## config.mk

```make
export PLATFORM = asap7
export DESIGN_NAME = vram_arbiter
export DESIGN_NICKNAME = d
export VERILOG_FILES = /design/src/rtl/vram_arb_pkg.sv /design/src/rtl/vram_rtag_pipe.sv /design/src/rtl/vram_arbiter.sv
export SDC_FILE = /design/constraint.sdc
export NUM_CORES = 1
export LEC_CHECK = 0
export BUFFER_PORTS_ARGS = -buffer_cell BUFx2_ASAP7_75t_R
export CAP_MARGIN = 10
export CORE_MARGIN = 1
export CORE_UTILIZATION = 50
export CORNER = BC
export CTS_CLUSTER_DIAMETER = 10
export DETAILED_ROUTE_END_ITERATION = 10
export GPL_ROUTABILITY_DRIVEN = 0
export PLACE_DENSITY = 0.81
export SETUP_SLACK_MARGIN = 40.0
export SYNTH_ARGS = -nofsm -noshare
export SYNTH_HDL_FRONTEND = slang
export SYNTH_HIERARCHICAL = 1
export SYNTH_MINIMUM_KEEP_SIZE = 0
export SYNTH_SLANG_ARGS = --single-unit
```

## constraint.sdc

```tcl
# times in ps, capacitances in fF
create_clock -name clk -period 315 [get_ports clk]
set_input_delay 47.25 -clock clk [delete_from_list [all_inputs] [get_ports clk]]
set_output_delay 47.25 -clock clk [all_outputs]
set_load 0.5 [all_outputs]
```

## src/rtl/vram_arb_pkg.sv

```systemverilog
// Shared types and constants for the VRAM arbiter: return-tag owner encoding,
// PPU drawing mode value, lockout read data and the fixed read latency.
package vram_arb_pkg;

  localparam int         RD_LAT     = 2;
  localparam logic [1:0] MODE_DRAW  = 2'd3;
  localparam logic [7:0] LOCK_RDATA = 8'hFF;

  typedef enum logic [1:0] {
    OWN_NONE = 2'd0,
    OWN_PPU  = 2'd1,
    OWN_CPU  = 2'd2
  } owner_e;

  typedef struct packed {
    owner_e owner;
    logic   is_read;
    logic   lock_rd;
  } rtag_t;

endpackage

```

## src/rtl/vram_rtag_pipe.sv

```systemverilog
// Return-tag shift register: carries {owner, is_read, lock_rd} for RD_LAT
// cycles so the last stage lines up with the VRAM registered read data.
module vram_rtag_pipe
  import vram_arb_pkg::*;
(
  input  logic       clk,
  input  logic       rst,
  input  logic [1:0] owner_in,
  input  logic       is_read_in,
  input  logic       lock_rd_in,
  output logic [1:0] owner_out,
  output logic       is_read_out,
  output logic       lock_rd_out
);

  rtag_t stage_d [RD_LAT];
  rtag_t stage_q [RD_LAT];

  always_comb begin
    stage_d[0] = '{owner: owner_e'(owner_in), is_read: is_read_in, lock_rd: lock_rd_in};
    for (int i = 1; i < RD_LAT; i++) begin
      stage_d[i] = stage_q[i-1];
    end
  end

  always_ff @(posedge clk) begin
    for (int i = 0; i < RD_LAT; i++) begin
      if (rst) stage_q[i] <= '0;
      else     stage_q[i] <= stage_d[i];
    end
  end

  assign owner_out   = stage_q[RD_LAT-1].owner;
  assign is_read_out = stage_q[RD_LAT-1].is_read;
  assign lock_rd_out = stage_q[RD_LAT-1].lock_rd;

endmodule

```

## src/rtl/vram_arbiter.sv

```systemverilog
// Arbitrates the single-port VRAM between the PPU fetcher and the CPU bus.
// Handshake: req is held until gnt; an access is taken in the cycle req && gnt.
// Optional macro VRAM_LOCK_EN: CPU lockout (no VRAM slot) while ppu_mode is drawing.
module vram_arbiter
  import vram_arb_pkg::*;
#(
  parameter int ADDR_W     = 10,
  parameter int DATA_W     = 8,
  parameter int STARVE_MAX = 4
) (
  input  logic              clk,
  input  logic              rst,
  input  logic [1:0]        ppu_mode,
  input  logic              ppu_req,
  input  logic [ADDR_W-1:0] ppu_addr,
  output logic              ppu_gnt,
  output logic              ppu_rvalid,
  output logic [DATA_W-1:0] ppu_rdata,
  input  logic              cpu_req,
  input  logic              cpu_we,
  input  logic [ADDR_W-1:0] cpu_addr,
  input  logic [DATA_W-1:0] cpu_wdata,
  output logic              cpu_gnt,
  output logic              cpu_rvalid,
  output logic [DATA_W-1:0] cpu_rdata,
  output logic              vram_we,
  output logic [ADDR_W-1:0] vram_addrs,
  output logic [DATA_W-1:0] vram_byte,
  input  logic [DATA_W-1:0] vram_out
);

  localparam int CNT_W = 4;

  logic              lock_active;
  logic              cpu_port_req, cpu_force;
  logic              ppu_win, cpu_win, cpu_lock;
  logic [CNT_W-1:0]  starve_cnt_d, starve_cnt_q;
  logic              vram_we_d, vram_we_q;
  logic [ADDR_W-1:0] vram_addrs_d, vram_addrs_q;
  logic [DATA_W-1:0] vram_byte_d, vram_byte_q;
  logic [DATA_W-1:0] ppu_rdata_d, ppu_rdata_q;
  logic [DATA_W-1:0] cpu_rdata_d, cpu_rdata_q;
  owner_e            tag_owner;
  logic              tag_is_read, tag_lock_rd;
  logic [1:0]        ret_owner;
  logic              ret_is_read, ret_lock_rd;
  logic              ppu_hit, cpu_hit;

`ifdef VRAM_LOCK_EN
  assign lock_active = (ppu_mode == MODE_DRAW);
`else
  logic unused_ppu_mode;
  assign unused_ppu_mode = ^ppu_mode;
  assign lock_active     = 1'b0;
`endif

  // Grants are suppressed while rst is high so nothing is accepted into a pipeline being flushed.
  always_comb begin
    cpu_port_req = cpu_req && !lock_active;
    cpu_force    = (starve_cnt_q == CNT_W'(STARVE_MAX));
    ppu_win      = !rst && ppu_req && !(cpu_port_req && cpu_force);
    cpu_win      = !rst && cpu_port_req && (!ppu_req || cpu_force);
    cpu_lock     = !rst && cpu_req && lock_active;

    starve_cnt_d = starve_cnt_q;
    if (!cpu_req || cpu_win || lock_active) begin
      starve_cnt_d = '0;
    end else if (!cpu_force) begin
      starve_cnt_d = starve_cnt_q + CNT_W'(1);
    end

    vram_we_d    = 1'b0;
    vram_addrs_d = vram_addrs_q;
    vram_byte_d  = vram_byte_q;
    tag_owner    = OWN_NONE;
    tag_is_read  = 1'b0;
    if (cpu_win) begin
      vram_we_d    = cpu_we;
      vram_addrs_d = cpu_addr;
      vram_byte_d  = cpu_wdata;
      tag_owner    = OWN_CPU;
      tag_is_read  = !cpu_we;
    end else if (ppu_win) begin
      vram_addrs_d = ppu_addr;
      tag_owner    = OWN_PPU;
      tag_is_read  = 1'b1;
    end
    tag_lock_rd = cpu_lock && !cpu_we;
  end

  vram_rtag_pipe u_rtag (
    .clk         (clk),
    .rst         (rst),
    .owner_in    (tag_owner),
    .is_read_in  (tag_is_read),
    .lock_rd_in  (tag_lock_rd),
    .owner_out   (ret_owner),
    .is_read_out (ret_is_read),
    .lock_rd_out (ret_lock_rd)
  );

  // Read data is steered straight from vram_out in the return cycle; otherwise each side holds.
  always_comb begin
    ppu_hit     = (ret_owner == OWN_PPU) && ret_is_read;
    cpu_hit     = (ret_owner == OWN_CPU) && ret_is_read;
    ppu_rvalid  = ppu_hit;
    ppu_rdata   = ppu_hit ? vram_out : ppu_rdata_q;
    cpu_rvalid  = cpu_hit || ret_lock_rd;
    cpu_rdata   = cpu_rdata_q;
    if (ret_lock_rd)  cpu_rdata = DATA_W'(LOCK_RDATA);
    else if (cpu_hit) cpu_rdata = vram_out;
    ppu_rdata_d = ppu_rdata;
    cpu_rdata_d = cpu_rdata;
  end

  always_ff @(posedge clk) begin
    if (rst) begin
      starve_cnt_q <= '0;
      vram_we_q    <= 1'b0;
      vram_addrs_q <= '0;
      vram_byte_q  <= '0;
      ppu_rdata_q  <= '0;
      cpu_rdata_q  <= '0;
    end else begin
      starve_cnt_q <= starve_cnt_d;
      vram_we_q    <= vram_we_d;
      vram_addrs_q <= vram_addrs_d;
      vram_byte_q  <= vram_byte_d;
      ppu_rdata_q  <= ppu_rdata_d;
      cpu_rdata_q  <= cpu_rdata_d;
    end
  end

  assign ppu_gnt    = ppu_win;
  assign cpu_gnt    = cpu_win || cpu_lock;
  assign vram_we    = vram_we_q;
  assign vram_addrs = vram_addrs_q;
  assign vram_byte  = vram_byte_q;

endmodule

```

## asap7_excerpts/config.mk

```make
# From asap7/config.mk (excerpt)
# The design's config.mk overrides what is set with ?=.
export DONT_USE_CELLS          = *x1p*_ASAP7* *xp*_ASAP7*
export DONT_USE_CELLS          += SDF* ICG*
export PLACE_DENSITY ?= 0.60
export MIN_ROUTING_LAYER       ?= M2
export MIN_CLK_ROUTING_LAYER   ?= M4
export MAX_ROUTING_LAYER       ?= M7
```

## asap7_excerpts/tech.lef

```lef
# From asap7/lef/asap7_tech_1x_201209.lef (excerpt)
LAYER M1
  TYPE ROUTING ;
  DIRECTION VERTICAL ;
  PITCH 0.036 ;
  WIDTH 0.018 ;
END M1
LAYER M2
  TYPE ROUTING ;
  DIRECTION HORIZONTAL ;
  WIDTH 0.018 ;
  PITCH 0.045 0.036 ;
END M2
LAYER M3
  TYPE ROUTING ;
  DIRECTION VERTICAL ;
  PITCH 0.036 ;
  WIDTH 0.018 ;
END M3
LAYER M4
  TYPE ROUTING ;
  DIRECTION HORIZONTAL ;
  PITCH 0.048 ;
  WIDTH 0.024 ;
END M4
LAYER M5
  TYPE ROUTING ;
  DIRECTION VERTICAL ;
  PITCH 0.048 ;
  WIDTH 0.024 ;
END M5
LAYER M6
  TYPE ROUTING ;
  DIRECTION HORIZONTAL ;
  PITCH 0.064 ;
  WIDTH 0.032 ;
END M6
LAYER M7
  TYPE ROUTING ;
  DIRECTION VERTICAL ;
  PITCH 0.064 ;
  WIDTH 0.032 ;
  TYPE ROUTING ;
  DIRECTION VERTICAL ;
END M7
# From asap7/lef/asap7sc7p5t_28_R_1x_220121a.lef (excerpt)
SITE asap7sc7p5t
  CLASS CORE ;
  SIZE 0.054 BY 0.270 ;
END asap7sc7p5t
```

## asap7_excerpts/setRC.tcl

```tcl
# From asap7/setRC.tcl (excerpt)
# Resistance in kohm and capacitance in fF, per um of wire. Final timing uses extracted values instead.
set_layer_rc -layer M2 -resistance 4.62311E-02 -capacitance 1.84542E-01
set_layer_rc -layer M3 -resistance 3.63251E-02 -capacitance 1.53955E-01
set_layer_rc -layer M4 -resistance 2.03083E-02 -capacitance 1.89434E-01
set_layer_rc -layer M5 -resistance 1.93005E-02 -capacitance 1.71593E-01
set_layer_rc -layer M6 -resistance 1.18619E-02 -capacitance 1.76146E-01
set_layer_rc -layer M7 -resistance 1.25311E-02 -capacitance 1.47030E-01
set_wire_rc -signal -resistance 3.23151E-02 -capacitance 1.73323E-01
set_wire_rc -clock -resistance 5.13971E-02 -capacitance 1.44549E-01
```

## asap7_excerpts/cells.lib

```liberty
/* Parts of the Liberty data used for synthesis and timing (excerpt, values as in the source).
   Cells: for some kinds of gate, the type with the most total area after synthesis (run 1). It also
   covers part of the worst setup path after synthesis (run 1). Delay tables are given for some arcs
   of that path, cut to the rows and columns near its slews and loads. All files have the units and
   conditions of the first. Other cells, attributes and tables are omitted. */
/* asap7/lib/NLDM/asap7sc7p5t_AO_RVT_FF_nldm_211120.lib.gz */
library (asap7sc7p5t_AO_RVT_FF_nldm_211120) {
  delay_model : table_lookup;
  capacitive_load_unit (1,ff);
  leakage_power_unit : "1pW";
  time_unit : "1ps";
  voltage_unit : "1V";
  input_threshold_pct_fall : 50;
  input_threshold_pct_rise : 50;
  nom_temperature : 0;
  nom_voltage : 0.77;
  output_threshold_pct_fall : 50;
  output_threshold_pct_rise : 50;
  slew_lower_threshold_pct_fall : 10;
  slew_lower_threshold_pct_rise : 10;
  slew_upper_threshold_pct_fall : 90;
  slew_upper_threshold_pct_rise : 90;
  operating_conditions (PVT_0P77V_0C) {
    process : 1;
    temperature : 0;
    voltage : 0.77;
  }
  lu_table_template (delay_template_7x7_x1) {
    variable_1 : input_net_transition;
    variable_2 : total_output_net_capacitance;
  }
  cell (AO21x1_ASAP7_75t_R) {
    area : 0.08748;
    pin (Y) {
      direction : output;
      function : "(A1 * A2) + (B)";
      max_capacitance : 46.08;
      timing () {
        related_pin : "A2";
        timing_sense : positive_unate;
        timing_type : combinational;
        cell_rise (delay_template_7x7_x1) {
          index_1 ("10, 20, 40");
          index_2 ("0.72, 1.44, 2.88");
          values ( \
            "13.773, 16.0403, 20.1113", \
            "15.9433, 18.2661, 22.3658", \
            "18.6427, 20.9522, 25.113" \
          );
        }
      }
    }
    pin (A1) {
      direction : input;
      capacitance : 0.620008;
    }
    pin (A2) {
      direction : input;
      capacitance : 0.634173;
    }
    pin (B) {
      direction : input;
      capacitance : 0.634463;
    }
  }
}
/* asap7/lib/NLDM/asap7sc7p5t_INVBUF_RVT_FF_nldm_220122.lib.gz */
library (asap7sc7p5t_INVBUF_RVT_FF_nldm_211120) {
  lu_table_template (delay_template_7x7_x1) {
    variable_1 : input_net_transition;
    variable_2 : total_output_net_capacitance;
  }
  cell (BUFx3_ASAP7_75t_R) {
    area : 0.08748;
    pin (Y) {
      direction : output;
      function : "A";
      max_capacitance : 92.16;
      timing () {
        related_pin : "A";
        timing_sense : positive_unate;
        timing_type : combinational;
        cell_rise (delay_template_7x7_x1) {
          index_1 ("10, 20");
          index_2 ("5.76, 11.52");
          values ( \
            "17.6644, 22.9715", \
            "20.3944, 25.6585" \
          );
        }
      }
    }
    pin (A) {
      direction : input;
      capacitance : 0.693513;
    }
  }
}
/* asap7/lib/NLDM/asap7sc7p5t_SIMPLE_RVT_FF_nldm_211120.lib.gz */
library (asap7sc7p5t_SIMPLE_RVT_FF_nldm_250407) {
  lu_table_template (delay_template_7x7) {
    variable_1 : input_net_transition;
    variable_2 : total_output_net_capacitance;
  }
  cell (AND2x2_ASAP7_75t_R) {
    area : 0.08748;
    cell_leakage_power : 91.3895;
    leakage_power () {
      value : 91.3895;
    }
    pin (Y) {
      direction : output;
      function : "(A * B)";
      max_capacitance : 92.16;
    }
    pin (A) {
      direction : input;
      capacitance : 0.565527;
    }
    pin (B) {
      direction : input;
      capacitance : 0.577011;
    }
  }
  cell (AND4x2_ASAP7_75t_R) {
    area : 0.11664;
    pin (Y) {
      direction : output;
      function : "(A * B * C * D)";
      max_capacitance : 92.16;
      timing () {
        related_pin : "D";
        timing_sense : positive_unate;
        timing_type : combinational;
        cell_rise (delay_template_7x7) {
          index_1 ("40, 80, 160");
          index_2 ("1.44, 2.88, 5.76");
          values ( \
            "29.6108, 32.9151, 38.2894", \
            "32.0571, 35.4309, 40.8816", \
            "35.8941, 39.4073, 45.0193" \
          );
        }
      }
    }
    pin (A) {
      direction : input;
      capacitance : 0.656848;
    }
    pin (B) {
      direction : input;
      capacitance : 0.613642;
    }
    pin (C) {
      direction : input;
      capacitance : 0.611367;
    }
    pin (D) {
      direction : input;
      capacitance : 0.629098;
    }
  }
  cell (NOR2x1_ASAP7_75t_R) {
    area : 0.08748;
    cell_leakage_power : 45.8729;
    leakage_power () {
      value : 45.8729;
    }
    pin (Y) {
      direction : output;
      function : "(!A * !B)";
      max_capacitance : 46.08;
      timing () {
        related_pin : "B";
        timing_sense : negative_unate;
        timing_type : combinational;
        cell_fall (delay_template_7x7) {
          index_1 ("5, 10, 20");
          index_2 ("1.44, 2.88, 5.76");
          values ( \
            "7.58798, 11.061, 17.8188", \
            "9.07232, 12.5792, 19.3799", \
            "11.4265, 15.6103, 22.5113" \
          );
        }
      }
    }
    pin (A) {
      direction : input;
      capacitance : 1.08944;
    }
    pin (B) {
      direction : input;
      capacitance : 1.10419;
    }
  }
  cell (OR3x1_ASAP7_75t_R) {
    area : 0.08748;
    cell_leakage_power : 72.8067;
    leakage_power () {
      value : 72.8067;
    }
    pin (Y) {
      direction : output;
      function : "(A) + (B) + (C)";
      max_capacitance : 46.08;
    }
    pin (A) {
      direction : input;
      capacitance : 0.653695;
    }
    pin (B) {
      direction : input;
      capacitance : 0.613187;
    }
    pin (C) {
      direction : input;
      capacitance : 0.646268;
    }
  }
}
/* asap7/lib/NLDM/asap7sc7p5t_SEQ_RVT_FF_nldm_220123.lib */
library (asap7sc7p5t_SEQ_RVT_FF_nldm_220123) {
  lu_table_template (delay_template_7x7) {
    variable_1 : input_net_transition;
    variable_2 : total_output_net_capacitance;
  }
  cell (DFFHQNx1_ASAP7_75t_R) {
    area : 0.2916;
    leakage_power () {
      value : 150.698;
    }
    pin (QN) {
      direction : output;
      function : "IQN";
      max_capacitance : 46.08;
      timing () {
        related_pin : "CLK";
        timing_sense : non_unate;
        timing_type : rising_edge;
        cell_rise (delay_template_7x7) {
          index_1 ("5, 10");
          index_2 ("5.76, 11.52");
          values ( \
            "51.6495, 67.6078", \
            "53.2093, 69.1807" \
          );
        }
      }
    }
    pin (CLK) {
      direction : input;
      capacitance : 0.52201;
    }
    pin (D) {
      direction : input;
      capacitance : 0.62135;
    }
    ff (IQN,IQNN) {
      clocked_on : "CLK";
      next_state : "!D";
    }
  }
}
```

Cells and area after synthesis (run 1), for the excerpt's cell types
cells by type
  cell              count  total area (um^2)
  DFFHQNx1          47     13.705
  OR3x1             39     3.412
  NOR2x1            31     2.712
  AND2x2            28     2.449
  AND4x2            3      0.350
  BUFx3             4      0.350
  AO21x1            3      0.262
  other types (21)  122    11.956
  total             277    35.196

Worst setup path after synthesis (run 1), arc by arc
OpenSTA, ideal clock, no wires.

launch
  kind = reg-to-output
  clock arrival at the launching flip-flop = 0.0 ps

arc by arc
  cell      arc        edge in and out  slew at the input (ps)  load capacitance (fF)  cell delay (ps)  output arrival (ps)
  DFFHQNx1  CLK -> QN  rise -> rise     0.0                     6.29                   51.6             51.6
  AND4x2    D -> Y     rise -> rise     45.0                    1.29                   29.6             81.1
  BUFx3     A -> Y     rise -> rise     11.8                    6.05                   18.4             99.6
  AO21x1    A2 -> Y    rise -> rise     15.3                    2.33                   19.7             119.3
  NOR2x1    B -> Y     rise -> fall     17.1                    1.59                   11.2             130.4

end of the path
  arrival time = 130.4 ps
  data required time = 267.8 ps
  slack = 137.3 ps

==> results of run 1 <==
==> placed cells by master, fill, tap and decap left out, types with 2 or more instances in the layout <==
cell type	instances
AND4x2	3
AND2x2	28
AO21x1	3
OA211x2	8
DFFHQNx1	47
OA21x2	18
AO21x2	6
BUFx2	84
INVx1	29
OR3x1	39
OA31x2	9
XOR2x2	2
NAND2x1	3
NAND2x2	2
INVx4	2
OR2x2	9
AND4x1	9
NOR2x1	31
AND3x1	4
AND2x4	4
==> flip-flops by register name (all words and copies together) (netlist names) <==
register and cells:
cpu_rdata_q 8, ppu_rdata_q 8, starve_cnt_q 4, u_rtag/stage_q 8, vram_addrs 10, vram_byte 8
vram_we 1
==> power by group <==
part           switching [mW]  internal [mW]  total, mW
Sequential            0.00544          0.235      0.241
Clock                  0.0825         0.0302      0.113
Combinational          0.0345         0.0445     0.0790
Total                   0.122          0.310      0.432
==> through the flow <==
stage / hold WS [ps] / power, mW
5_1_grt: 11.5 / 0.445
4_1_cts: 13.7 / 0.435
2_1_floorplan: 32.4 / 0.300
6_report: 14.1 / 0.432
3_5_place_dp: 33.1 / 0.328
3_3_place_gp: 32.9 / 0.328
==> critical path, cell delays in order, from the launching register on <==
cell and delay, ps:
DFFHQNx1 41, INVx1 8, INVx1 7, AND3x1 57
AND2x2 28, OR2x2 14, BUFx2 12
==> cells in the mapped netlist (4+ instances only) <==
master and instances:
BUFx2 8, AND4x1 9, AND3x1 4, NOR2x1 31, DFFHQNx1 47, OA21x2 18
OA31x2 9, AND2x2 28, OR3x1 39, OA211x2 8, AND2x4 4, INVx1 29
BUFx3 4, OR2x2 9, AO21x2 6
==> layout make-up <==
type / count / area (sq um)
repair buffers: 80 / 5.85
multi-input cells: 183 / 18.6
well taps: 60 / 1.75
clock buffers: 5 / 0.365
clock inverters: 3 / 0.292
inverters: 31 / 1.44
fillers: 385 / 25.3
tie cells: 1 / 0.0437
flip-flops and latches: 47 / 13.7
==> cell families after synthesis <==
logic type,count (synthesis)
xor gates and xnor gates,2
buffers and inverters,46
AOI/OAI and AO/OA,46
other,1
and+or+nand+nor,135
DFF,47
==> worst paths after layout <==
path	from	depth (start not counted)	end	slack (ps)
hold reg to reg	u_rtag/stage_q[0][3]	1	u_rtag/stage_q[1][3]	35
setup reg to reg	u_rtag/stage_q[1][3]	5	ppu_rdata_q[0]	146
setup / recovery	u_rtag/stage_q[1][3]	6	ppu_rdata[0]	55
hold / removal	cpu_wdata[0]	2	vram_byte[0]	14
==> layer usage <==
| layer | track usage [%] | vias to the layer above |
|---|---|---|
| M5 | 3.33 | 0 |
| M2 | 15.0 | 1292 |
| M3 | 14.5 | 159 |
| M6 | 0 | 0 |
| M7 | 0 | - |
| M1 | - | 1058 |
| M4 | 4.02 | 46 |
==> out/summary.txt, run 1 <==
Clock Tree Root -> BUFx2
TritonCTS clock tree -> done
final worst slack -> 54.8 ps
1st-pass router iterations -> 3
area grow syn2layout -> 19.6%
simple-gate share of the synthesized area -> 35.4%
vias per cell -> 6.23
Antenna Cells -> 0
Max IR drop VDD -> 2830 uV
dpl ws -> 86.9 ps
final net count -> 392
clock sink count -> 47
Seq/Total Area, Yosys -> 38.9%
DIE AREA -> 108 sq um
M4 wire length -> 71 um
number of buffers created by CTS -> 5
Synth warnings -> 33
Routed wire per std cell -> 1.59 um
number of I/O pins -> 82
WP data arrival -> 213 ps
Post-CTS Setup Bufs -> 0
CTS Buffer Depth -> 2
Final period util -> 82.6%
leakage -> 27.7 nW
Post-Route WL -> 652 um
flops & latches, synth -> 47
largest family of logic cells by synthesized area -> simple AND/OR/NAND/NOR gates
Final Hold Viols -> 0
post-synth top area share -> 38.9%
Initial DRC Count -> 62
Post-synth ARST share -> 0%
top achievable clock speed -> 3840 MHz
Required @ worst endpoint -> 268 ps
Cells after Synth -> 277
# port buffers -> 79
post-CTS sizing -> 0
final core utilization -> 62.5%
Detail Placement HPWL -> 481 um
status -> complete, no violations
largest net degree at the start of global routing -> 38
Most used DFF post-synth -> DFFHQNx1
Rel. slew slack -> 67.1%
DR vias -> 2555
DR top layer -> M5
core area -> 67.4 sq um
Post-Syn Area per Cell -> 0.127 sq um
Hold WC Path Type -> input port to flop
WS Path Type -> flop to output pin
chip height -> 10.4 um
measured slew at the worst slew-check pin -> 105 ps
Startpoint Class -> flop
gr ovfl total -> 0
Tot GR Track Use -> 7.52%
Initial Util -> 52.3%
# rows -> 30
final instance area -> 42.1 sq um
TNS Setup -> 0 ps
DRT antenna net count -> 0
critical path peak fanout -> 17
xor/xnor cell area share of the yosys netlist -> 0.911%
DRT M2 WL -> 245 um
Post-CTS Hold Buffers -> 0
Reg clk slew, reported paths -> 36 ps
power per cell area -> 10300 nW/um^2
Final min period -> 260 ps
DR DRC count -> 0
vias in the first global route -> 2512
# placed instances -> 402
Setup Viol. Count Final -> 0
Clock H-tree levels -> 2
CP endpoint kind -> output pin
share of layout cells above drive strength 1 -> 52.0%
# Max-Cap Violations -> 0
first-pass GRT wire length -> 1070 um
mapped cell area -> 35.2 sq um
final std cells w/o fill -> 410
Yosys top cell by area -> DFFHQNx1
M3 routed WL -> 297 um
count of cell types in the netlist -> 28
fin. max-slew vios -> 0
post-synthesis adder-cell area fraction -> 0%
Cell Area, Placed -> 41.4 sq um
Worst Skew -> 4.30 ps
fraction of the mapped netlist area in compound gates -> 16.6%
Clock Latency Late Sink -> 42 ps
die width -> 10.4 um
top post-synthesis cells by area -> DFFHQNx1 (39%), OR3x1 (9.7%), NOR2x1 (7.7%)
Post-Syn Nets -> 320
RSZ-0062 raised after global routing -> no
Note: power is estimated with default switching activity, not from simulation.
==> run 2, diff against run 1 <==
==> constraint.sdc (replaced) <==
# times in ps, capacitances in fF
create_clock -name clk -period 258 [get_ports clk]
set_input_delay 38.7 -clock clk [delete_from_list [all_inputs] [get_ports clk]]
set_output_delay 38.7 -clock clk [all_outputs]
set_load 0.5 [all_outputs]
==> out/summary.txt, run 2 (same netlist as run 1, synthesis figures left out) <==
status -> complete, no violations (unchanged)
DR vias -> 2680 (was 2555)
Tot GR Track Use -> 7.85% (was 7.52%)
area grow syn2layout -> 26.1% (was 19.6%)
RSZ-0062 raised after global routing -> yes (was no)
CP endpoint kind -> output pin (unchanged)
1st-pass router iterations -> 3 (unchanged)
Clock Latency Late Sink -> 41 ps (was 42 ps)
critical-path cell list -> INVx2, INVx2, AND3x4, NOR2x1, OR3x1, BUFx2 (was INVx1, INVx1, AND3x1, AND2x2, OR2x2, BUFx2)
Final min period -> 220 ps
Reg clk slew, reported paths -> 31 ps (was 36 ps)
Rel. slew slack -> 68.6% (was 67.1%)
Final period util -> 85.3%
vias in the first global route -> 2567 (was 2512)
Required @ worst endpoint -> 219 ps (was 268 ps)
# port buffers -> 79 (unchanged)
leakage -> 30.2 nW (was 27.7 nW)
Setup Viol. Count Final -> 0 (unchanged)
DIE AREA -> 108 sq um (unchanged)
reg-to-reg critical path startpoint -> starve_cnt_q[1] (was u_rtag/stage_q[1][3])
Initial Util -> 52.3% (unchanged)
Clock H-tree levels -> 2 (unchanged)
power per cell area -> 12800 nW/um^2 (was 10300 nW/um^2)
# rows -> 30 (unchanged)
Power Total -> 0.568 mW (was 0.432 mW)
# Max-Cap Violations -> 0 (unchanged)
core area -> 67.4 sq um (unchanged)
Post-CTS Hold Buffers -> 0 (unchanged)
highest-count cells in the layout ignoring fill and taps -> BUFx2 (83), DFFHQNx1 (44), OR3x1 (39) (was BUFx2 (84), DFFHQNx1 (47), OR3x1 (39))
Final Hold Viols -> 0 (unchanged)
clock sink count -> 47 (unchanged)
FF-to-FF setup slack -> 100 ps (was 146 ps)
worst r2r path cells -> 5 (unchanged)
Worst Skew -> 4.14 ps (was 4.30 ps)
Seq. cell area -> 13.7 sq um (about the same)
Hold WC Path Type -> input port to flop (unchanged)
number of buffers created by CTS -> 5 (unchanged)
most frequent CP cell -> INVx2 (was INVx1)
DRT antenna net count -> 0 (unchanged)
Initial DRC Count -> 41 (was 62)
WS Path Type -> flop to output pin (unchanged)
Startpoint Class -> flop (unchanged)
number of flip-flops in the largest register -> 10 (unchanged)
share of layout cells above drive strength 1 -> 56.9% (was 52.0%)
area of the multi-input gates -> 19.6 sq um (was 18.6 sq um)
TritonCTS clock tree -> done (unchanged)
measured slew at the worst slew-check pin -> 100 ps (was 105 ps)
Routed wire per std cell -> 1.69 um (was 1.59 um)
hold path startpoint -> cpu_wdata[0] (unchanged)
Detail Placement HPWL -> 496 um (was 481 um)
top achievable clock speed -> 4540 MHz
hold depth -> 2 (unchanged)
first-pass GRT wire length -> 1130 um (was 1070 um)
Slowest-stage cell, CP -> DFFHQNx1 (was AND3x1)
gr ovfl total -> 0 (unchanged)
largest net degree at the start of global routing -> 23 (was 38)
Max IR drop VDD -> 3850 uV (was 2830 uV)
# placed instances -> 404 (was 402)
crit-path max cell delay -> 43 ps (was 57 ps)
chip height -> 10.4 um (unchanged)
Antenna Cells -> 0 (unchanged)
final net count -> 407 (was 392)
TNS Setup -> 0 ps (unchanged)
die width -> 10.4 um (unchanged)
number of I/O pins -> 82 (unchanged)
fin. max-slew vios -> 0 (unchanged)
Post-Route WL -> 717 um (was 652 um)
most common cell after layout, fill and taps aside -> BUFx2 (unchanged)
DR DRC count -> 0 (unchanged)
Layout fillers -> 370 (was 385)
Worst Hold End -> vram_byte[0] (unchanged)
CTS Buffer Depth -> 2 (unchanged)
critical path peak fanout -> 8 (was 17)
Clock Tree Root -> BUFx2 (unchanged)
final std cells w/o fill -> 424 (was 410)
vias per cell -> 6.32 (was 6.23)
worst reg2reg endpoint -> vram_byte[5] (was ppu_rdata_q[0])
WP data arrival -> 181 ps (was 213 ps)
[run 2: cell types whose count changed in the layout (fill, tap and decap cells not counted), moves of 3 or more]
cell / delta
BUFx3: +13
DFFHQNx1: -3
DFFHQNx2: +3
INVx2: +5
INVx1: -5
AND3x4: +4
[run 2: layout make-up]
cell class / instances / share of cell area (%)
Clock inverter: 1 / 0.164
Tie cell: 1 / 0.0985
Multi-Input combinational cell: 186 / 44.0
Clock buffer: 6 / 1.81
Inverter: 31 / 3.42
Sequential cell: 47 / 31.0
Tap cell: 60 / 3.94
Timing Repair Buffer: 92 / 15.6
[run 2: repair_timing]
item                       in CTS  in global routing
setup endpoints to repair      19                 18
cloned                          0                  3
resized for setup               5                 13
pin swaps                       3                  3
setup buffers                   4                  6
[run 2: report_power, final]
group / switching (mW) / internal (mW)
combinational: 0.0444 / 0.0575
sequential: 0.00666 / 0.287
clock: 0.0914 / 0.0805
total: 0.142 / 0.425
[run 2: routing by layer]
| layer | vias to the layer above | GRT usage (%) | routed length [um] |
|---|---|---|---|
| M7 | - | 0 | 0 |
| M6 | 0 | 0 | 0 |
| M5 | 0 | 3.29 | 40 |
| M4 | 47 | 4.05 | 74 |
| M3 | 160 | 14.9 | 328 |
| M2 | 1380 | 16.2 | 273 |
| M1 | 1093 | - | - |
[run 2: through the flow]
stage / hold WS, ps / setup slack [ps] / util [%] / area (sq um)
4_1_cts: 7.41 / 26.9 / 63.8 / 43.0
3_5_place_dp: 33.1 / 57.1 / 61.8 / 41.6
5_1_grt: 6.29 / 29.9 / 65.9 / 44.4
3_3_place_gp: 32.9 / 58.6 / 61.8 / 41.6
6_report: 7.64 / 37.9 / 65.9 / 44.4
2_1_floorplan: 32.4 / 88.9 / - / 35.2
[run 2: how the worst max path moves through the flow]
stage / start / end / slack [ps] / cells after the start
after floorplan: starve_cnt_q[0] / ppu_gnt / 89 / 4
after global placement: u_rtag/stage_q[1][3] / ppu_rdata[4] / 59 / 6
after detailed placement: u_rtag/stage_q[1][3] / ppu_rdata[0] / 57 / 6
after CTS: u_rtag/stage_q[1][3] / ppu_rdata[0] / 27 / 6
after global routing: u_rtag/stage_q[1][2] / cpu_rdata[4] / 30 / 6
final: u_rtag/stage_q[1][2] / cpu_rdata[4] / 38 / 6
[run 2: worst max-delay path: cells and delay by family (launching register included)]
| family | cells | cell delay (ps) |
|---|---|---|
| and+or+nand+nor | 3 | 64 |
| DFF | 1 | 43 |
| buffers and inverters | 3 | 34 |
==> run 3, diff against run 2 <==
--- a/config.mk
+++ b/config.mk
@@ -5,6 +5,7 @@
 export SDC_FILE = /design/constraint.sdc
 export NUM_CORES = 1
 export LEC_CHECK = 0
+export ABC_AREA = 1
 export BUFFER_PORTS_ARGS = -buffer_cell BUFx2_ASAP7_75t_R
 export CAP_MARGIN = 10
 export CORE_MARGIN = 1
@@ -13,7 +14,7 @@
 export CTS_CLUSTER_DIAMETER = 10
 export DETAILED_ROUTE_END_ITERATION = 10
 export GPL_ROUTABILITY_DRIVEN = 0
-export PLACE_DENSITY = 0.81
+export PLACE_DENSITY = 0.82
 export SETUP_SLACK_MARGIN = 40.0
 export SYNTH_ARGS = -nofsm -noshare
 export SYNTH_HDL_FRONTEND = slang
==> out/summary.txt, run 3 <==
vias per cell -> 5.77 (was 6.32)
gr ovfl total -> 0 (unchanged)
Detail Placement HPWL -> 428 um (was 496 um)
final hold slack -> 6.09 ps (was 7.64 ps)
Rel. slew slack -> 71.3% (was 68.6%)
WP data arrival -> 180 ps (was 181 ps)
combinational share of power -> 18.2% (was 18.0%)
Post-Syn Area per Cell -> 0.133 sq um (was 0.127 sq um)
Tot GR Track Use -> 7.05% (was 7.85%)
final worst slack -> 39.6 ps (was 37.9 ps)
Routed wire per std cell -> 1.43 um (was 1.69 um)
Initial DRC Count -> 23 (was 41)
critical path peak fanout -> 8 (unchanged)
leakage -> 24.2 nW (was 30.2 nW)
highest-count cells in the layout ignoring fill and taps -> BUFx2 (84), DFFHQNx1 (47), AOI21x1 (38) (was BUFx2 (83), DFFHQNx1 (44), OR3x1 (39))
Worst Skew -> 2.94 ps (was 4.14 ps)
Synth warnings -> 33 (unchanged)
Reg clk slew, reported paths -> 31 ps (about the same)
Seq. cell area -> 13.7 sq um (about the same)
Clock Tree Root -> BUFx2 (unchanged)
Initial Util -> 50.7% (was 52.3%)
power per cell area -> 13300 nW/um^2 (was 12800 nW/um^2)
number of I/O pins -> 82 (unchanged)
Sequential Power Share -> 54.1% (was 51.8%)
clock sink count -> 47 (unchanged)
Max IR drop VDD -> 3340 uV (was 3850 uV)
Final min period -> 218 ps (was 220 ps)
dpl ws -> 37.3 ps (was 57.1 ps)
top achievable clock speed -> 4580 MHz (was 4540 MHz)
DIE AREA -> 104 sq um (was 108 sq um)
critical-path cell list -> INVx1, INVx2, OR3x2, INVx3, OR2x2, NAND2x1, BUFx3 (was INVx2, INVx2, AND3x4, NOR2x1, OR3x1, BUFx2)
net load switching power -> 0.146 mW (was 0.142 mW)
share of layout cells above drive strength 1 -> 40.4% (was 56.9%)
Antenna Cells -> 0 (unchanged)
TNS Setup -> 0 ps (unchanged)
Final period util -> 84.6% (was 85.3%)
1st-pass router iterations -> 2 (was 3)
status -> complete, no violations (unchanged)
DRT antenna net count -> 0 (unchanged)
vias in the first global route -> 2235 (was 2567)
fin. max-slew vios -> 0 (unchanged)
count of cell types in the netlist -> 26 (was 28)
Cells after Synth -> 251 (was 277)
first-pass GRT wire length -> 934 um (was 1130 um)
Yosys top cell by area -> DFFHQNx1 (unchanged)
flops & latches, synth -> 47 (unchanged)
number of flip-flops in the largest register -> 10 (unchanged)
largest net degree at the start of global routing -> 27 (was 23)
post-synth top area share -> 40.9% (was 38.9%)
most instantiated library cell after synthesis -> DFFHQNx1 (unchanged)
Layout fillers -> 394 (was 370)
TritonCTS clock tree -> done (unchanged)
Post-synth ARST share -> 0% (unchanged)
Most used DFF post-synth -> DFFHQNx1 (unchanged)
Seq/Total Area, Yosys -> 40.9% (was 38.9%)
Slowest-stage cell, CP -> DFFHQNx1 (unchanged)
mapped cell area -> 33.5 sq um (was 35.2 sq um)
Switching Fraction -> 27.0% (was 25.1%)
M3 routed WL -> 244 um (was 328 um)
internal power -> 0.396 mW (was 0.425 mW)
top post-synthesis cells by area -> DFFHQNx1 (41%), AOI21x1 (13%), NAND2x1 (9.4%) (was DFFHQNx1 (39%), OR3x1 (9.7%), NOR2x1 (7.7%))
core area -> 66.0 sq um (was 67.4 sq um)
Required @ worst endpoint -> 219 ps (about the same)
Clock H-tree levels -> 2 (unchanged)
DR vias -> 2262 (was 2680)
DR top layer -> M5 (unchanged)
FF-to-FF setup slack -> 75 ps (was 100 ps)
die width -> 10.2 um (was 10.4 um)
# Max-Cap Violations -> 0 (unchanged)
chip height -> 10.2 um (was 10.4 um)
Commonest cells post-synth -> DFFHQNx1 (47), AOI21x1 (38), NAND2x1 (36) (was DFFHQNx1 (47), OR3x1 (39), NOR2x1 (31))
# rows -> 30 (unchanged)
M4 wire length -> 66 um (was 74 um)
DRT M2 WL -> 201 um (was 273 um)
Clock power frac -> 27.7% (was 30.3%)
Post-Route WL -> 561 um (was 717 um)
# port buffers -> 79 (unchanged)
Post-Syn Nets -> 294 (was 320)
Hold WC Path Type -> input port to flop (unchanged)
measured slew at the worst slew-check pin -> 91.9 ps (was 100 ps)
number of buffers created by CTS -> 5 (unchanged)
area of the multi-input gates -> 16.1 sq um (was 19.6 sq um)
Startpoint Class -> flop (unchanged)
CTS Buffer Depth -> 2 (unchanged)
Clock Latency Late Sink -> 41 ps (about the same)
final core utilization -> 61.6% (was 65.9%)
final net count -> 374 (was 407)
WS Path Type -> flop to output pin (unchanged)
crit-path max cell delay -> 39 ps (was 43 ps)
Setup Viol. Count Final -> 0 (unchanged)
DR DRC count -> 0 (unchanged)
RSZ-0062 raised after global routing -> yes (unchanged)
CP endpoint kind -> output pin (unchanged)
most common cell after layout, fill and taps aside -> BUFx2 (unchanged)
area grow syn2layout -> 21.5% (was 26.1%)
Final Hold Viols -> 0 (unchanged)
[run 3: cell count changes after synthesis, sizes merged, moves of 11 or more]
cell	before	now
OA21	18	0
AND2	32	12
AOI21	1	38
NAND2	5	37
OR3	40	1
NOR2	32	12
OAI21	1	26
AND4	12	1
[run 3: worst paths after layout]
path / start / endpoint / cells past startpoint
setup reg to reg: starve_cnt_q[0] / u_rtag/stage_q[0][1] / 7
setup / recovery: u_rtag/stage_q[1][3] / cpu_rdata[1] / 7
hold reg to reg: u_rtag/stage_q[0][3] / u_rtag/stage_q[1][3] / 1
hold / removal: ppu_addr[8] / vram_addrs[8] / 3
[run 3: metrics by stage]
stage,std cells,area [sq um],power (mW)
after floorplan,251,33.5,0.371
after global placement,379,39.4,0.401
after detailed placement,379,39.4,0.402
after CTS,390,40.5,0.545
after global routing,392,40.7,0.558
final,392,40.7,0.542
[run 3: routing by layer]
metal | GRT usage, % | vias up
M1 | - | 940
M2 | 14.8 | 1148
M3 | 12.5 | 126
M4 | 3.99 | 48
M5 | 3.69 | 0
M6 | 0 | 0
M7 | 0 | -
[run 3: what timing repair did]
| item | 4_1_cts | 5_1_grt |
|---|---|---|
| gates resized for setup | 8 | 4 |
| pin swaps | 7 | 0 |
| setup buffers | 2 | 0 |
| setup endpoints to repair | 16 | 16 |
| hold buffers | 0 | 0 |
| endpoints found under the hold margin | 0 | 0 |
| gates cloned | 1 | 2 |
[run 3: power by group through the flow]
stage          Clock (mW)  Sequential (mW)  Combinational [mW]
2_1_floorplan           0            0.304              0.0670
3_3_place_gp            0            0.304              0.0970
3_5_place_dp            0            0.304              0.0977
4_1_cts             0.152            0.294              0.0993
5_1_grt             0.159            0.294               0.104
6_report            0.150            0.294              0.0985
[run 3: critical path, delay by kind of cell (launching register included)]
kind                   cells  cell delay [ps]
buffers and inverters      4               43
DFF                        1               39
and+or+nand+nor            3               57
[run 3: layout make-up]
class	instances	share of cell area [%]
clock buffer	8	1.83
inverter	36	4.23
multi-input combinational	152	39.6
sequential	47	33.7
tap	60	4.30
tie	1	0.108
timing repair buffer	87	16.1
timing repair inverter	1	0.179
[run 3: logic make-up after synthesis]
group	Yosys count	synth area share [%]
and+or+nand+nor	76	22.4
AOI/OAI and AO/OA	75	25.2
buffers and inverters	51	10.9
DFF	47	40.9
xor gates and xnor gates	1	0.479
other	1	0.131
